[config.mk]
export PLATFORM = ihp-sg13g2
export DESIGN_NAME = fwd_hazard_ctrl
export DESIGN_NICKNAME = d
export VERILOG_FILES = /design/src/rtl/pipe_pkg.sv /design/src/rtl/fwd_sel_calc.sv /design/src/rtl/fwd_hazard_ctrl.sv
export SDC_FILE = /design/constraint.sdc
export NUM_CORES = 1
export LEC_CHECK = 0
export ABC_AREA = 1
export ABC_CLOCK_PERIOD_IN_PS = 900
export BUFFER_PORTS_ARGS = -buffer_cell sg13g2_buf_2
export CORE_UTILIZATION = 30
export DETAILED_ROUTE_END_ITERATION = 8
export SLEW_MARGIN = 20
export SYNTH_ARGS = -nofsm -noshare
export SYNTH_HDL_FRONTEND = slang
export SYNTH_SLANG_ARGS = --single-unit
[constraint.sdc]
create_clock -name clk -period 0.9 [get_ports clk]
set_input_delay 0.09 -clock clk [delete_from_list [all_inputs] [get_ports clk]]
set_output_delay 0.09 -clock clk [all_outputs]
set_load 0.02 [all_outputs]
[src/rtl/pipe_pkg.sv]
// Shared pipeline types for the EX-stage forwarding / hazard controller.
package pipe_pkg;

   localparam int unsigned REG_ADDR_W = 5;
   localparam int unsigned FWD_SEL_W  = 2;
   localparam int unsigned CNT_W      = 32;

   typedef enum logic [FWD_SEL_W-1:0] {
      FWD_REG   = 2'b00,
      FWD_EXMEM = 2'b01,
      FWD_MEMWB = 2'b10
   } fwd_sel_e;

   typedef enum logic [1:0] {
      RUN      = 2'b00,
      LD_STALL = 2'b01,
      MEM_WAIT = 2'b10
   } hz_state_e;

   typedef struct packed {
      logic                  valid;
      logic [REG_ADDR_W-1:0] rd;
      logic                  wr;
      logic                  ld;
   } inflight_t;

   localparam inflight_t INFLIGHT_BUBBLE = inflight_t'('0);

endpackage

[src/rtl/fwd_sel_calc.sv]
// Per-source forwarding select and load-use match (purely combinational).
module fwd_sel_calc
   import pipe_pkg::*;
(
   input  logic                  id_valid_i,
   input  logic [REG_ADDR_W-1:0] rs_i,
   input  logic                  rs_used_i,
   input  inflight_t             ex_i,
   input  logic                  mem_valid_i,
   input  logic [REG_ADDR_W-1:0] mem_rd_i,
   input  logic                  mem_wr_i,
   output fwd_sel_e              sel_c_o,
   output logic                  load_use_c_o
);

   // Youngest producer wins; x0 is never forwarded.
   always_comb begin
      sel_c_o      = FWD_REG;
      load_use_c_o = 1'b0;
      if (id_valid_i && rs_used_i && (rs_i != '0)) begin
         if (ex_i.valid && ex_i.wr && (ex_i.rd == rs_i)) begin
            sel_c_o      = FWD_EXMEM;
            load_use_c_o = ex_i.ld;
         end else if (mem_valid_i && mem_wr_i && (mem_rd_i == rs_i)) begin
            sel_c_o = FWD_MEMWB;
         end
      end
   end

endmodule

[src/rtl/fwd_hazard_ctrl.sv]
// EX-stage operand-select producer: tracks EX/MEM destinations, registers
// forwarding selects, inserts load-use bubbles, freezes on memory wait and
// honours branch flush. Optional counters under `FWD_STATS_EN`.
module fwd_hazard_ctrl
   import pipe_pkg::*;
(
   input  logic                  clk,
   input  logic                  rst,
   input  logic                  id_valid,
   input  logic [REG_ADDR_W-1:0] id_rs1,
   input  logic [REG_ADDR_W-1:0] id_rs2,
   input  logic                  id_rs1_used,
   input  logic                  id_rs2_used,
   input  logic [REG_ADDR_W-1:0] id_rd,
   input  logic                  id_reg_write,
   input  logic                  id_is_load,
   input  logic                  flush,
   input  logic                  mem_ready,
   output logic [FWD_SEL_W-1:0]  mux1_sel,
   output logic [FWD_SEL_W-1:0]  mux2_sel,
`ifdef FWD_STATS_EN
   output logic [CNT_W-1:0]      stall_cnt,
   output logic [CNT_W-1:0]      fwd_cnt,
`endif
   output logic                  stall_if_id,
   output logic                  bubble_ex
);

   hz_state_e             state_q, state_d;
   hz_state_e             prev_q, prev_d;
   hz_state_e             eff_state_c;
   inflight_t             ex_q, ex_d;
   logic                  mem_valid_q, mem_valid_d;
   logic [REG_ADDR_W-1:0] mem_rd_q, mem_rd_d;
   logic                  mem_wr_q, mem_wr_d;
   fwd_sel_e              mux1_q, mux1_d;
   fwd_sel_e              mux2_q, mux2_d;
   logic                  bubble_q, bubble_d;
   fwd_sel_e              sel1_c, sel2_c;
   logic                  lu1_c, lu2_c;
   logic                  load_use_c;
   logic                  stall_c;

   fwd_sel_calc u_rs1 (
      .id_valid_i   (id_valid),
      .rs_i         (id_rs1),
      .rs_used_i    (id_rs1_used),
      .ex_i         (ex_q),
      .mem_valid_i  (mem_valid_q),
      .mem_rd_i     (mem_rd_q),
      .mem_wr_i     (mem_wr_q),
      .sel_c_o      (sel1_c),
      .load_use_c_o (lu1_c)
   );

   fwd_sel_calc u_rs2 (
      .id_valid_i   (id_valid),
      .rs_i         (id_rs2),
      .rs_used_i    (id_rs2_used),
      .ex_i         (ex_q),
      .mem_valid_i  (mem_valid_q),
      .mem_rd_i     (mem_rd_q),
      .mem_wr_i     (mem_wr_q),
      .sel_c_o      (sel2_c),
      .load_use_c_o (lu2_c)
   );

   // State the pipeline is really in once a memory wait resolves.
   assign eff_state_c = (state_q == MEM_WAIT) ? prev_q : state_q;

   // Load-use only from RUN; LD_STALL always returns to RUN after one cycle.
   assign load_use_c = (eff_state_c == RUN) && (lu1_c || lu2_c);

   // Next-state, tracking advance and combinational stall.
   always_comb begin
      state_d     = state_q;
      prev_d      = prev_q;
      ex_d        = ex_q;
      mem_valid_d = mem_valid_q;
      mem_rd_d    = mem_rd_q;
      mem_wr_d    = mem_wr_q;
      mux1_d      = mux1_q;
      mux2_d      = mux2_q;
      bubble_d    = bubble_q;
      stall_c     = 1'b0;

      if (!mem_ready) begin
         // Freeze everything; remember where to resume.
         stall_c = 1'b1;
         state_d = MEM_WAIT;
         if (state_q != MEM_WAIT) begin
            prev_d = state_q;
         end
      end else begin
         mem_valid_d = ex_q.valid;
         mem_rd_d    = ex_q.rd;
         mem_wr_d    = ex_q.wr;
         ex_d        = INFLIGHT_BUBBLE;
         mux1_d      = FWD_REG;
         mux2_d      = FWD_REG;
         bubble_d    = 1'b1;
         state_d     = RUN;
         prev_d      = RUN;
         if (flush) begin
            // Killed ID instruction: bubble into EX, any stall cancelled.
            state_d = RUN;
         end else if (load_use_c) begin
            stall_c = 1'b1;
            state_d = LD_STALL;
         end else if (id_valid) begin
            ex_d.valid = 1'b1;
            ex_d.rd    = id_rd;
            ex_d.wr    = id_reg_write;
            ex_d.ld    = id_is_load;
            mux1_d     = sel1_c;
            mux2_d     = sel2_c;
            bubble_d   = 1'b0;
         end
      end
   end

   // Pipeline tracking, selects and FSM state registers.
   always_ff @(posedge clk or posedge rst) begin
      if (rst) begin
         state_q     <= RUN;
         prev_q      <= RUN;
         ex_q        <= INFLIGHT_BUBBLE;
         mem_valid_q <= 1'b0;
         mem_rd_q    <= '0;
         mem_wr_q    <= 1'b0;
         mux1_q      <= FWD_REG;
         mux2_q      <= FWD_REG;
         bubble_q    <= 1'b1;
      end else begin
         state_q     <= state_d;
         prev_q      <= prev_d;
         ex_q        <= ex_d;
         mem_valid_q <= mem_valid_d;
         mem_rd_q    <= mem_rd_d;
         mem_wr_q    <= mem_wr_d;
         mux1_q      <= mux1_d;
         mux2_q      <= mux2_d;
         bubble_q    <= bubble_d;
      end
   end

   assign mux1_sel    = mux1_q;
   assign mux2_sel    = mux2_q;
   assign bubble_ex   = bubble_q;
   assign stall_if_id = stall_c;

`ifdef FWD_STATS_EN
   logic [CNT_W-1:0] stall_cnt_q;
   logic [CNT_W-1:0] fwd_cnt_q;

   // Saturating stall / forward event counters, idle during memory wait.
   always_ff @(posedge clk or posedge rst) begin
      if (rst) begin
         stall_cnt_q <= '0;
         fwd_cnt_q   <= '0;
      end else if (mem_ready) begin
         if (!flush && load_use_c && (stall_cnt_q != '1)) begin
            stall_cnt_q <= stall_cnt_q + CNT_W'(1);
         end
         if (((mux1_d != FWD_REG) || (mux2_d != FWD_REG)) && (fwd_cnt_q != '1)) begin
            fwd_cnt_q <= fwd_cnt_q + CNT_W'(1);
         end
      end
   end

   assign stall_cnt = stall_cnt_q;
   assign fwd_cnt   = fwd_cnt_q;
`endif

endmodule

After elaboration in Yosys (flattened, before gate mapping)
Cells that the tools add are included.
{"block": "classes", "n_eq_ne": 6, "muxes": 31, "n_reduce_logical": 16}
{"cell": "2-to-1 mux 2 bit", "count": 16}
{"cell": "2-to-1 mux 8 bit", "count": 3}
{"cell": "== test 5 bit", "count": 4}
{"cell": "2-to-1 mux 1 bit", "count": 12}
{"cell": "logical AND 1 bit", "count": 11}
{"cell": "nonzero test 5 bit", "count": 2}
{"cell": "== test 2 bit, second input constant", "count": 1}
{"cell": "logical NOT 2 bit", "count": 1}
{"cell": "inequality test 2 bit, second input constant", "count": 1}
{"cell": "nonzero test 2 bit", "count": 1}
{"cell": "logical OR 1 bit", "count": 1}
{"block": "totals", "register_bits": 24, "input_bits": 24, "output_inout_bits": 6, "word_cells": 65}

Longest topological paths before layout
Gate-level depths: netlist (run 1).
{"block": "logic_depth", "ltp_word": 9, "mapped_depth": 11, "mapped_depth_nobuf": 10}

Cells and area by module
Synthesis (run 1) repeated with hierarchy kept, for this count alone.
{"block": "hier_totals", "cells_unflattened": 175, "hier_area_um2": 2574.6}
{"module": "fwd_hazard_ctrl", "instances": 1, "cells_each": 91, "area_each_um2": 1790.8, "seq_area_each_um2": 1175.7}
{"module": "fwd_sel_calc", "instances": 2, "cells_each": 42, "area_each_um2": 391.9, "seq_area_each_um2": 0.0}

Worst setup path before layout (run 1)
Ideal clock, no wire load.
{"block": "synth_path", "kind": "reg-to-output", "from": "register ex_q[2] (netlist name)", "to": "output stall_if_id", "arrival_ps": 922, "required_ps": 810, "slack_ps": -112, "path_stages_with_launch": 9, "n_path_buf": 1, "cell_sequence": "dfrbpq_1 > xnor2_1 > nand2_1 > nor2_2 > nand3_1 > nand2_1 > nand2_2 > buf_4 > o21ai_1"}
{"block": "synth_via", "elab_chain_len": 9, "elab_cells_between_ends": 13, "cone_classes": "eq/ne: 2; mux: 7; reduce/logical: 4"}
{"item": "start: declaration", "line_no": "fwd_hazard_ctrl.sv:32", "text": "inflight_t ex_q, ex_d;"}
{"item": "start signal: assignment", "line_no": "fwd_hazard_ctrl.sv:127", "text": "ex_q <= INFLIGHT_BUBBLE;"}
{"item": "start signal: assignment", "line_no": "fwd_hazard_ctrl.sv:137", "text": "ex_q <= ex_d;"}
{"item": "== test 5 bit", "line_no": "fwd_sel_calc.sv:21", "text": "if (ex_i.valid && ex_i.wr && (ex_i.rd == rs_i)) begin"}
{"item": "logical AND 1 bit", "line_no": "fwd_sel_calc.sv:21"}
{"item": "2-to-1 mux 1 bit", "line_no": "fwd_sel_calc.sv:21"}
{"item": "2-to-1 mux 1 bit", "line_no": "fwd_sel_calc.sv:20", "text": "if (id_valid_i && rs_used_i && (rs_i != '0)) begin"}
{"item": "logical OR 1 bit *", "line_no": "fwd_hazard_ctrl.sv:72", "text": "assign load_use_c = (eff_state_c == RUN) && (lu1_c || lu2_c);"}
{"item": "logical AND 1 bit *", "line_no": "fwd_hazard_ctrl.sv:72"}
{"item": "2-to-1 mux 1 bit *", "line_no": "fwd_hazard_ctrl.sv:107", "text": "end else if (load_use_c) begin"}
{"item": "2-to-1 mux 1 bit *", "line_no": "fwd_hazard_ctrl.sv:104", "text": "if (flush) begin"}
{"item": "2-to-1 mux 1 bit *", "line_no": "fwd_hazard_ctrl.sv:87", "text": "if (!mem_ready) begin"}
{"item": "end: declaration", "line_no": "fwd_hazard_ctrl.sv:25", "text": "output logic stall_if_id,"}
Mark *: on every way between the ends. The rest lies on a longest branch, timed or not.

Final worst setup path (run 1)
Same ends and word-level chain as after synthesis.

==> results.cfg, run 1 <==
[worst_hold_path]
hp-start = id_rd[1]
min_path_type = in -> reg
hold_path_depth = 3
worst_hold_path.endpoint = ex_q[3]$_DFFE_PP0P_

[power]
intPower_w = 0.001870
powerDensity_mw_per_mm2 = 728.0
swShare_pct = 16.46
clock_power_share_pct = 20.8
seqPwrFrac_pct = 68.3
power_w = 0.002239
power_switching_w = 0.0003686
power_frac_comb_pct = 10.9
leakagePower_nw = 299.8
peakVddDrop_uv = 12870

[timing]
drv_fanout = 0
relSlewSlack_pct = 92.27
setup_viol_count_final = 14
fin_worst_skew_ps = 3.934
worstMarginPinSlew_ps = 193.8
min_period_over_period_pct = 134.5
fin_crit_ps = 1211
rsz0062_at_grt = true
hold_violations = 0
setup_ws_ps = -310.7
report.final.slew_viol_count = 0
max_freq_ghz = 0.8259

[drt]
drc_errors = 0
dr.pass1.iters = 4
wire_per_inst_um = 21.80
final_antenna_net_count = 0
finalWirelength_mm = 4.905
dr.first_iter.drc_count = 37
via_per_inst = 5.191
vias = 1168

[worst_setup_path]
crit_required_ps = 810
cp_max_fo = 3
cp-start-kind = flop
cp_common_cell = nand2_1
path_class = reg -> out
rr_worst_depth = 11
slowest_stage = dfrbpq_2
worstPathCellList = xnor2_1 > nand2_1 > nor2_2 > nand3_1 > nand2_1 > nand2_2 > o21ai_1 > buf_2
crit_family = simple AND/OR/NAND/NOR gates
critPathMaxStageDelay_ps = 200
r2r_start = ex_q[2]$_DFFE_PP0P_
cp-end-kind = primary output
reg2reg_slack_ps = -240
cp_num_buf_inv = 1
worstPathArrival_ps = 1120
reg2reg_to = ex_q[1]$_DFFE_PP0P_

[clocking]
root_buffer = buf_4
ctsHoldBuffers = 0
clk_pin_slew_ps = 50
clock-sinks = 24
clock_latency_ps = 190
tritoncts = done
htree_levels = 2
cts_buffers = 5
cts.path.max_buffers = 2

[global_route]
grt_pass1_vias = 1193
grt_start_max_net_pins = 9
track_usage_pct = 4.422
grt_pass1_wl_mm = 7.452
antenna_found_initial = 0
grt.overflow.total = 0

[cells_and_area]
nets = 248
fill_cells = 517
final_cell_mix = buf_1, buf_2, nand2_1, dfrbpq_1, nand3_1
ff_latch_area_mm2 = 0.001187
drive_above_1_share_pct = 27.56
syn2layout_area_growth_pct = 28.60
antenna_cells = 0
multiInputGateArea_mm2 = 0.001118
final_common_cell = buf_1
fin_area_mm2 = 0.003075

[logic_synthesis]
ys_ff_latch = 24
synth_cell_types = 22
yosys.area.top_type = dfrbpq_1
syn_area_mm2 = 0.002391
synthFlopType = dfrbpq_1
ys_seq_area_share_pct = 49.17
syn_avg_cell_area_um2 = 15.84
yosys_warnings = 1
synthCells = 151
yosysTopAreaCellShare_pct = 49.17
synth_area_leaders = dfrbpq_1, nand2_1, xor2_1
synthesis.nets = 175

[floorplanning]
start_util_pct = 30.98
rows = 23
io_pins = 30
die_w_um = 124.3
dieArea_mm2 = 0.01545
die_height_um = 124.3
core_mm2 = 0.007720
taps = 0

[placement]
gp_congestion = 0.4881
numPortBuffers = 29
dp_hpwl_mm = 3.895
placed_area_mm2 = 0.002887

[job]
cap_violations = 0

[run_status]
outcome = finished, violations left
failed_checks = setup timing
==> layer usage <==
metal	wire (um)	global-route usage [%]
Metal5	0	0
Metal4	72	0
Metal2	2667	11.31
Metal3	2166	6.930
==> stage by stage <==
| stage | hold WS, ps | cells | TNS [ps] | setup WS [ps] | utilization [%] |
|---|---|---|---|---|---|
| finish | 66.05 | 225 | -3005 | -310.7 | 39.84 |
| global route | 56.55 | 225 | -4192 | -417.9 | 39.84 |
| CTS | 62.84 | 223 | -2048 | -305.0 | 39.04 |
| detailed placement | 264.4 | 212 | -1417 | -140.6 | 37.39 |
| global placement | 264.1 | 212 | -1140 | -136.5 | 37.39 |
| floorplan | 191.0 | 151 | -98.61 | -98.61 | - |
==> logic make-up (layout without fill, tap and decap cells) <==
group	count (synthesis)	after routing	synth area share (%)
compound gates	13	13	5.235
xor+xnor	17	17	10.32
buf+inv	15	89	5.159
flops	24	24	49.17
mux	5	5	3.794
simple gates	77	77	26.33
==> layout make-up <==
class,count,area share (%)
Inverter,10,2.065
Multi-Input combinational cell,112,36.34
Sequential cell,24,38.58
Timing Repair Buffer,71,19.94
Clock buffer,8,3.068
==> sequential cells by signal, summed over array words and instances (netlist names) <==
register / flops
ex_q: 8
mux1_sel: 2
bubble_ex: 1
mem_valid_q: 1
mem_rd_q: 5
prev_q: 2
mem_wr_q: 1
state_q: 2
mux2_sel: 2
==> how the worst max path moves through the flow <==
stage,start,endpoint,slack [ps],depth (start not counted)
floorplan,ex_q[3]$_DFFE_PP0P_,stall_if_id,-100,9
global placement,ex_q[3]$_DFFE_PP0P_,stall_if_id,-140,9
detailed placement,ex_q[5]$_DFFE_PP0P_,stall_if_id,-140,9
CTS,ex_q[6]$_DFFE_PP0P_,stall_if_id,-300,8
global route,ex_q[2]$_DFFE_PP0P_,stall_if_id,-420,8
finish,ex_q[2]$_DFFE_PP0P_,stall_if_id,-310,8
==> synthesized netlist by cell type (all sizes together) (2+ instances only) <==
cell type	n
o21ai	7
nor2b	7
nor3	3
buf	5
nor2	18
dfrbpq	24
mux2	5
xnor2	8
a21o	2
inv	10
a21oi	4
nand2	34
nand3	13
xor2	9
==> worst reg2reg max path: cells and delay by family (launching register included) <==
kind	cells	stage delay (ps)
xor+xnor	1	90
buf+inv	3	250
simple gates	7	490
flops	1	200
==> power by group through the flow <==
stage          clock [W]  sequential, W  combinational (W)
2_1_floorplan          0        0.00154           0.000130
3_3_place_gp           0        0.00154           0.000236
3_5_place_dp           0        0.00154           0.000238
4_1_cts         0.000481        0.00153           0.000241
5_1_grt         0.000523        0.00153           0.000273
6_report        0.000465        0.00153           0.000245
==> timing repair <==
item	in CTS	in global routing
pin swaps	7	9
setup buffers	4	3
resized for setup	5	9
endpoints found under the setup margin	15	15
Power figures use the tool's default switching activity.
==> inputs of run 2 (changes only) <==
--- a/config.mk
+++ b/config.mk
@@ -5,7 +5,6 @@
 export SDC_FILE = /design/constraint.sdc
 export NUM_CORES = 1
 export LEC_CHECK = 0
-export ABC_AREA = 1
 export ABC_CLOCK_PERIOD_IN_PS = 900
 export BUFFER_PORTS_ARGS = -buffer_cell sg13g2_buf_2
 export CORE_UTILIZATION = 30
==> run 2 against run 1 <==
  * The run still ends with setup timing unresolved
  * Via count increased by 6.5%
  * Worst setup slack got worse by 75 ps
  * Die area decreased by 1.1%
  * First-iteration DRC count increased by 65%
  * Critical path depth unchanged
  * Clock power about the same
  * Non-clock buffer count increased by 26
  * Clock-buffer cell count decreased by 1
==> results.cfg, run 2 <==
[timing]
hold_violations = 0
min_period_over_period_pct = 142.8
relSlewSlack_pct = 90.13
hold_ws_ps = 43.90
setup_ws_ps = -385.4
drv_fanout = 0
rsz0062_at_grt = true
worstMarginPinSlew_ps = 247.5
report.final.slew_viol_count = 0
setup_viol_count_final = 15
fin_crit_ps = 1285
max_freq_ghz = 0.7780
fin_worst_skew_ps = 7.590

[power]
power_w = 0.002272
power_frac_comb_pct = 12.2
clock_power_share_pct = 20.6
intPower_w = 0.001880
seqPwrFrac_pct = 67.2
power_switching_w = 0.0003917
peakVddDrop_uv = 5620
swShare_pct = 17.24
powerDensity_mw_per_mm2 = 699.9
leakagePower_nw = 285.6

[worst_setup_path]
cp-start-kind = flop
worstPathArrival_ps = 1200
reg2reg_slack_ps = -310
crit_required_ps = 810
cp_max_fo = 3
path_class = reg -> out
cp-end-kind = primary output
rr_worst_depth = 7

[clocking]
cts_buffers = 5
clk_pin_slew_ps = 40
htree_levels = 2
tritoncts = done
clock-sinks = 24
cts.path.max_buffers = 2
root_buffer = buf_4
clock_latency_ps = 200

[cells_and_area]
reg_top3 = ex_q x8, mem_rd_q x5
multiInputGateArea_mm2 = 0.001127
syn2layout_area_growth_pct = 37.93
drive_above_1_share_pct = 25.21
fill_cells = 490
ff_latch_area_mm2 = 0.001185
largest_reg_flops = 8
final_cell_mix = buf_1, buf_2, nand2_1, dfrbpq_1, o21ai_1
fin_area_mm2 = 0.003246
regMostFlops = ex_q
nets = 262
antenna_cells = 0
final_common_cell = buf_1

[logic_synthesis]
synthFlopType = dfrbpq_1
synthesis.nets = 162
ys_seq_area_share_pct = 49.96
synth.most_common_cell = nand2_1
synth_common_cells = nand2_1, dfrbpq_1, o21ai_1
synth_area_leaders = dfrbpq_1, nand2_1, xnor2_1
ys_ff_latch = 24
syn_area_mm2 = 0.002353
yosys.area.top_type = dfrbpq_1
synth_cell_types = 25
syn_avg_cell_area_um2 = 17.05
yosysTopAreaCellShare_pct = 49.96
synthCells = 138
yosys_warnings = 1

[global_route]
grt_start_max_net_pins = 9
grt_pass1_wl_mm = 8.301
antenna_found_initial = 0
track_usage_pct = 4.935
grt_pass1_vias = 1316
grt.overflow.total = 0

[floorplanning]
core_mm2 = 0.007637
die_w_um = 123.6
taps = 0
dieArea_mm2 = 0.01527
die_height_um = 123.6
io_pins = 30
start_util_pct = 30.81
rows = 23

[drt]
dr.pass1.iters = 4
dr.first_iter.drc_count = 61
final_antenna_net_count = 0
wire_per_inst_um = 21.93
drc_errors = 0
vias = 1244
finalWirelength_mm = 5.220
via_per_inst = 5.227

[placement]
numPortBuffers = 29
gp_congestion = 0.4958
dp_hpwl_mm = 4.004
placed_area_mm2 = 0.002970
pre_cts_ws_ps = -263.2

[run_status]
outcome = finished, violations left
failed_checks = setup timing

[worst_hold_path]
min_path_type = in -> reg
hold_path_depth = 2

[job]
cap_violations = 0
==> run 2: path summary, 6_finish.rpt <==
kind,from,to
worst max-delay path,ex_q[4]$_DFFE_PP0P_,stall_if_id
worst min-delay path,flush,state_q[0]$_DFF_PP0_
worst max register to register,ex_q[3]$_DFFE_PP0P_,bubble_ex$_DFFE_PP1P_
worst min register to register,state_q[1]$_DFF_PP0_,prev_q[1]$_DFFE_PP0P_
max in group asynchronous,rst,ex_q[2]$_DFFE_PP0P_
min in group asynchronous,rst,ex_q[3]$_DFFE_PP0P_
==> run 2: power by group through the flow <==
stage | Combinational, W | Clock, W | Sequential [W]
4_1_cts | 0.000271 | 0.000484 | 0.00153
3_5_place_dp | 0.000248 | 0 | 0.00155
5_1_grt | 0.000309 | 0.000521 | 0.00153
2_1_floorplan | 0.000122 | 0 | 0.00154
6_report | 0.000277 | 0.000468 | 0.00153
3_3_place_gp | 0.000248 | 0 | 0.00154
==> run 2: worst max-delay path: stages (launching register included) <==
cell      delay [ps]
dfrbpq_2         200
buf_1             80
xor2_1           110
buf_1             90
nor2_2            50
and4_1           160
o21ai_1           90
o21ai_1          100
buf_2            120
==> run 2: timing repair <==
| item | 4_1_cts | 5_1_grt |
|---|---|---|
| setup buffers | 19 | 7 |
| setup endpoints to repair | 15 | 15 |
| pin swaps | 8 | 8 |
| gates cloned | 0 | 0 |
| resized for setup | 9 | 3 |
| hold buffers | 0 | 0 |
==> run 2: cells by family after synthesis <==
logic type	share of synthesized area [%]
and+or+nand+nor	21.13
DFF	49.96
muxes	5.474
xor gates and xnor gates	12.34
AOI/OAI and AO/OA	7.556
buffers and inverters	3.547
==> run 2: final cells by class <==
class / instances / share of cell area, %
multi-input combinational: 103 / 34.71
clock buffer: 7 / 2.683
inverter: 7 / 1.174
sequential: 24 / 36.50
timing repair buffer: 97 / 24.93
==> run 2: metal layers <==
metal	wire length (um)	GRT usage, %	vias to the layer above
Metal1	-	-	684
Metal2	2726	12.62	527
Metal3	2227	7.277	33
Metal4	266	0.6127	0
Metal5	0	0	-
==> run 2: through the flow <==
| stage | utilization, % | TNS (ps) | instances |
|---|---|---|---|
| after floorplan | - | -1142 | 138 |
| after global placement | 38.89 | -2640 | 213 |
| after detailed placement | 38.89 | -3022 | 213 |
| after CTS | 42.29 | -3647 | 237 |
| after global routing | 42.50 | -5385 | 238 |
| final | 42.50 | -4063 | 238 |
